`config.mk`:
```
export PLATFORM = ihp-sg13g2
export DESIGN_NAME = uart_tx_core
export DESIGN_NICKNAME = d
export VERILOG_FILES = /design/src/rtl/uart_tx_core.sv
export SDC_FILE = /design/constraint.sdc
export NUM_CORES = 1
export LEC_CHECK = 0
export ABC_AREA = 1
export BUFFER_PORTS_ARGS = -buffer_cell sg13g2_buf_4
export CAP_MARGIN = 40
export CORE_MARGIN = 20
export CORE_UTILIZATION = 57
export CTS_CLUSTER_SIZE = 6
export DETAILED_ROUTE_END_ITERATION = 6
export MAX_ROUTING_LAYER = Metal4
export PLACE_DENSITY = 0.79
export SLEW_MARGIN = 10
export SYNTH_ARGS = -nofsm -noshare
export SYNTH_HDL_FRONTEND = slang
export SYNTH_SLANG_ARGS = --single-unit
export TNS_END_PERCENT = 20
```
`constraint.sdc`:
```
create_clock -name clock -period 1.4 [get_ports clock]
set_input_delay 0.07 -clock clock [delete_from_list [all_inputs] [get_ports clock]]
set_output_delay 0.07 -clock clock [all_outputs]
set_load 0.02 [all_outputs]
```
`src/rtl/uart_tx_core.sv`:
```
// uart_tx_core: 8E1/8O1 UART transmitter (start, 8 data LSB-first, parity, stop)
// with a one-entry holding register so back-to-back frames leave no idle gap.
module uart_tx_core #(
  parameter int CLKS_PER_BIT = 16,
  parameter int PARITY_ODD = 0
) (
  input  logic       clock,
  input  logic       reset,
  input  logic       tx_valid,
  input  logic [7:0] tx_data,
  output logic       tx_ready,
  output logic       tx_out,
  output logic       tx_busy,
  output logic [3:0] bit_count,
  output logic       frame_done
);
  localparam int CW = $clog2(CLKS_PER_BIT);
  localparam logic [CW-1:0] LAST = CW'(CLKS_PER_BIT - 1);
  localparam logic [CW-1:0] PEN = CW'(CLKS_PER_BIT - 2);
  localparam logic [2:0] IDLE = 3'd0, START = 3'd1, DATA = 3'd2, PARITY = 3'd3, STOP = 3'd4;
  logic [2:0] state;
  logic [CW-1:0] cnt;
  logic [7:0] hold, shift;
  logic hold_full, par, last, load;
  assign last = cnt == LAST;
  assign load = hold_full && (state == IDLE || (state == STOP && last));
  assign tx_ready = ~hold_full;
  always_ff @(posedge clock) begin
    if (!reset) begin
      state <= IDLE;
      cnt <= '0;
      hold <= '0;
      shift <= '0;
      hold_full <= 1'b0;
      par <= 1'b0;
      tx_out <= 1'b1;
      tx_busy <= 1'b0;
      bit_count <= '0;
      frame_done <= 1'b0;
    end else begin
      // registered so the pulse lands exactly on the last stop-bit cycle
      frame_done <= state == STOP && cnt == PEN;
      cnt <= (state == IDLE || last) ? '0 : cnt + 1'b1;
      if (tx_valid && !hold_full) begin
        hold <= tx_data;
        hold_full <= 1'b1;
      end
      if (load) begin
        shift <= hold;
        par <= ^hold ^ (PARITY_ODD != 0);
        hold_full <= 1'b0;
        state <= START;
        tx_out <= 1'b0;
        tx_busy <= 1'b1;
      end else if (last) begin
        case (state)
          START: begin
            state <= DATA;
            tx_out <= shift[0];
          end
          DATA: begin
            shift <= shift >> 1;
            bit_count <= bit_count == 4'd7 ? 4'd0 : bit_count + 4'd1;
            state <= bit_count == 4'd7 ? PARITY : DATA;
            tx_out <= bit_count == 4'd7 ? par : shift[1];
          end
          PARITY: begin
            state <= STOP;
            tx_out <= 1'b1;
          end
          STOP: begin
            state <= IDLE;
            tx_busy <= 1'b0;
          end
          default: state <= IDLE;
        endcase
      end
    end
  end
endmodule

```
==> metrics.md <==
| Metric | Value |
|---|---|
| Setup WS post-layout | `approximately 0.28 ns` |
| Path category of the worst min-delay check | `in -> reg` |
| Setup repair after global routing missed its margin | `no` |
| Length of routed Metal3 wiring | `approximately 2100 um` |
| Number of filler instances in the final layout | `225` |
| Average wire per cell in the routed design | `18.4 um` |
| Cell taking the most area after synthesis | `dfrbpq_1` |
| Floorplan die width | `approximately 110 um` |
| Peak supply drop | `3.87 mV` |
| Leakage Power | `0.0978 uW` |
| Slew at the pin with the worst max-slew slack | `0.249 ns` |
| Number of antenna violations at the first check in global routing | `0` |
| Detailed-routing wirelength on Metal2 | `2560 um` |
| Synthesis warning total | `1` |
| Power Internal | `1610 uW` |
| Global-route wire length before repair | `7830 um` |
| Data required time at the worst endpoint | `1.49 ns` |
| Total wirelength of the detailed-routed design | `4660 um` |
| Critical Path Start | `cnt[0]` |
| Dominant cell by count in the synthesized netlist | `dfrbpq_1` |
| Part of the total power dissipated in sequential elements | `between 60% and 70%` |
| Critical path endpoint category | `flip-flop` |
| Largest net degree at the start of global routing | `9` |
| Clock insertion delay at the later pin of the skew report | `0.22 ns` |
| Cell Pwr Density | `between 500 and 600 nW/um^2` |
| Setup Fix Bufs, Post-CTS | `0` |
| Power share of the combinational group | `9.3%` |
| Number of antenna diodes | `0` |
| Worst flop-to-flop path startpoint | `cnt[0]` |
| Vertical die dimension | `between 100 and 150 um` |
| Max Transition Viols Final | `0` |
| Result of the run | `complete, no violations` |
| Number of global-route vias before repair | `around 1,400` |
| Router iterations before antenna repair | `4` |
| Top cells by area, synth | `dfrbpq_1 52%, a21oi_2 7.2%, nand2_1 6.9%` |
| Synthesis-to-finish area growth | `21.7%` |
| Effective utilization at floorplan | `61.7%` |
| Setup Slack @ Placement | `0.293 ns` |
| Reported max-cap violation count | `0` |
| Die footprint | `between 10,000 and 15,000 sq um` |
| Switching Fraction | `16.8%` |
| Post-synth top cells | `32 x dfrbpq_1, 29 x nand2_1, 23 x inv_1` |
| Total routing resource utilization after global routing | `7.90%` |
| Net switching component of the power | `between 300 and 400 uW` |
| Synth Register Bits | `32` |
| Total gr overflow | `0` |
| Number of sinks driven by the clock tree | `32` |
| Number of distinct library cell variants in the gate-level netlist after synthesis | `26` |
| Cell at the root of the clock tree | `buf_4` |
| Rows | `18` |
| Tap Cells | `0` |
| Standard cell core area | `between 4000 and 5000 sq um` |
| CTS tree | `done` |
| Number of design-rule violations left by the first detailed-router iteration | `64` |
| Final period util | `around four fifths` |
| Count of hold buffers inserted by post-cts repair | `0` |
| Relative max-transition margin | `90.1%` |
| Post-synthesis sequential area ratio | `51.6%` |
| Gpl congestion | `0.631` |
| Post-Syn Area | `3040 sq um` |
| Level count of the clock H-tree | `3` |
| CTS-repair resized insts | `0` |
| Metal4 wire len | `21 um` |
| Clk pin slew, worst setup/hold paths | `0.04 ns` |
| Count of mapped cells out of synthesis | `190` |
| Number of hold violations in the final report | `0` |
| # IOs | `19` |
| Max-fanout violation count | `0` |
| Hold Startpoint | `reset` |
| Clk buf depth | `2` |
| Highest metal used | `Metal4` |
| Largest fanout on the critical path | `8` |
| Remaining design rule violation count | `0` |
| Main synth FF type | `dfrbpq_1` |
| Endpoints failing setup | `0` |
| Number of vias per cell | `5.11` |
| Count of input and output buffers | `18` |
| Ratio of cells with drive above 1 in the final layout | `22.5%` |
| Element type at the critical path start | `flip-flop` |
| Post-detailed-placement half-perimeter wirelength | `3610 um` |
| CTS buffer count | `9` |
| Vias | `1,292` |
| Final ANT Viol Nets | `0` |
| Total negative slack for setup checks | `0 ns` |
| Clock network power share | `22.7%` |
| FF/Latch Area | `~1600 sq um` |
| Portion of synthesized cell area occupied by the leading cell type | `51.6%` |
| Area of the multi-input gates | `roughly 1300 sq um` |
| Final Skew | `between 0.003 and 0.004 ns` |
| Maximum clock rate | `between 800 and 900 MHz` |
| Critical path data arrival time | `around 1.2 ns` |
| Average footprint of a synthesized cell | `16.0 sq um` |
| Kind of critical path | `reg -> reg` |
| Post-layout net count | `266` |
| Shortest period the worst path allows | `roughly 1.1 ns` |
==> per-layer routing <==
layer	up-vias	global-route usage (%)
Metal5	-	-
Metal2	554	14.5
Metal1	731	-
Metal3	7	8.85
Metal4	0	0
==> critical path, cell delays in order (launching register included) <==
cell and delay [ns]:
dfrbpq_1 0.21, nand2_2 0.07, nor2_2 0.15, nor2_2 0.07, nor2_2 0.14, buf_2 0.20, a21oi_2 0.09, a21oi_2 0.07
==> stage by stage <==
step	cell area [sq um]	instances	total power, uW	util [%]	hold slack, ns
finish	3700	253	1930	75.0	0.0119
floorplan	3270	221	1450	-	0.169
global placement	3520	241	1490	71.4	0.233
CTS	3650	250	1930	74.0	0.00425
global route	3700	253	2000	75.0	0.00352
detailed placement	3520	241	1500	71.4	0.234
==> final timing paths <==
kind              endpoint  slack (ns)  depth (start not counted)
setup / recovery  shift[6]        0.28                          7
hold / removal      tx_out        0.01                          2
setup reg to reg  shift[6]        0.28                          7
hold reg to reg     cnt[0]        0.30                          1
==> cell usage in the layout (no fill, tap or decap) <==
cell type	Yosys	routed
dlygate4sd3_1	0	3
nor2_2	5	5
nor2b_2	1	1
xnor2_1	5	5
and3_1	1	1
dfrbpq_1	32	32
inv_2	1	1
xor2_1	5	5
nand2_1	29	29
nor3_1	5	5
nor2b_1	9	9
nand4_1	1	1
buf_1	3	6
nand3_1	1	1
nand2_2	5	5
nor3_2	2	2
nand3b_1	1	1
inv_1	23	23
nor2_1	10	10
a21oi_1	19	19
buf_2	0	1
o21ai_1	11	11
nand2b_1	2	2
buf_4	1	27
tiehi	1	32
a21oi_2	15	15
nor4_1	1	1
==> power groups by stage <==
stage | clock [uW] | combinational (uW) | sequential, uW
finish | 437 | 179 | 1310
global route | 485 | 200 | 1320
CTS | 449 | 172 | 1310
detailed placement | 0 | 172 | 1330
global placement | 0 | 165 | 1330
floorplan | 0 | 127 | 1320
==> flip-flops by register name, indices dropped and copies added (netlist names) <==
signal / cells
bit_count: 4
cnt: 4
frame_done: 1
hold: 8
hold_full: 1
par: 1
shift: 8
state: 3
tx_busy: 1
tx_out: 1
==> final cells by class <==
class / instances / share of cell area [%]
Clock buffer: 9 / 3.53
Inverter: 24 / 3.58
Tie cell: 32 / 6.28
Sequential cell: 32 / 42.4
Timing Repair Buffer: 28 / 9.81
Multi-Input combinational cell: 128 / 34.4
==> cell families after synthesis <==
kind of cell / after synthesis / synth area share [%]
and+or+nand+nor: 73 / 21.0
AOI/OAI and AO/OA: 45 / 16.1
DFF: 32 / 51.6
buffers and inverters: 29 / 6.32
xor gates and xnor gates: 10 / 4.77
other: 1 / 0.239
No activity file was read; power rests on OpenSTA's default activity.
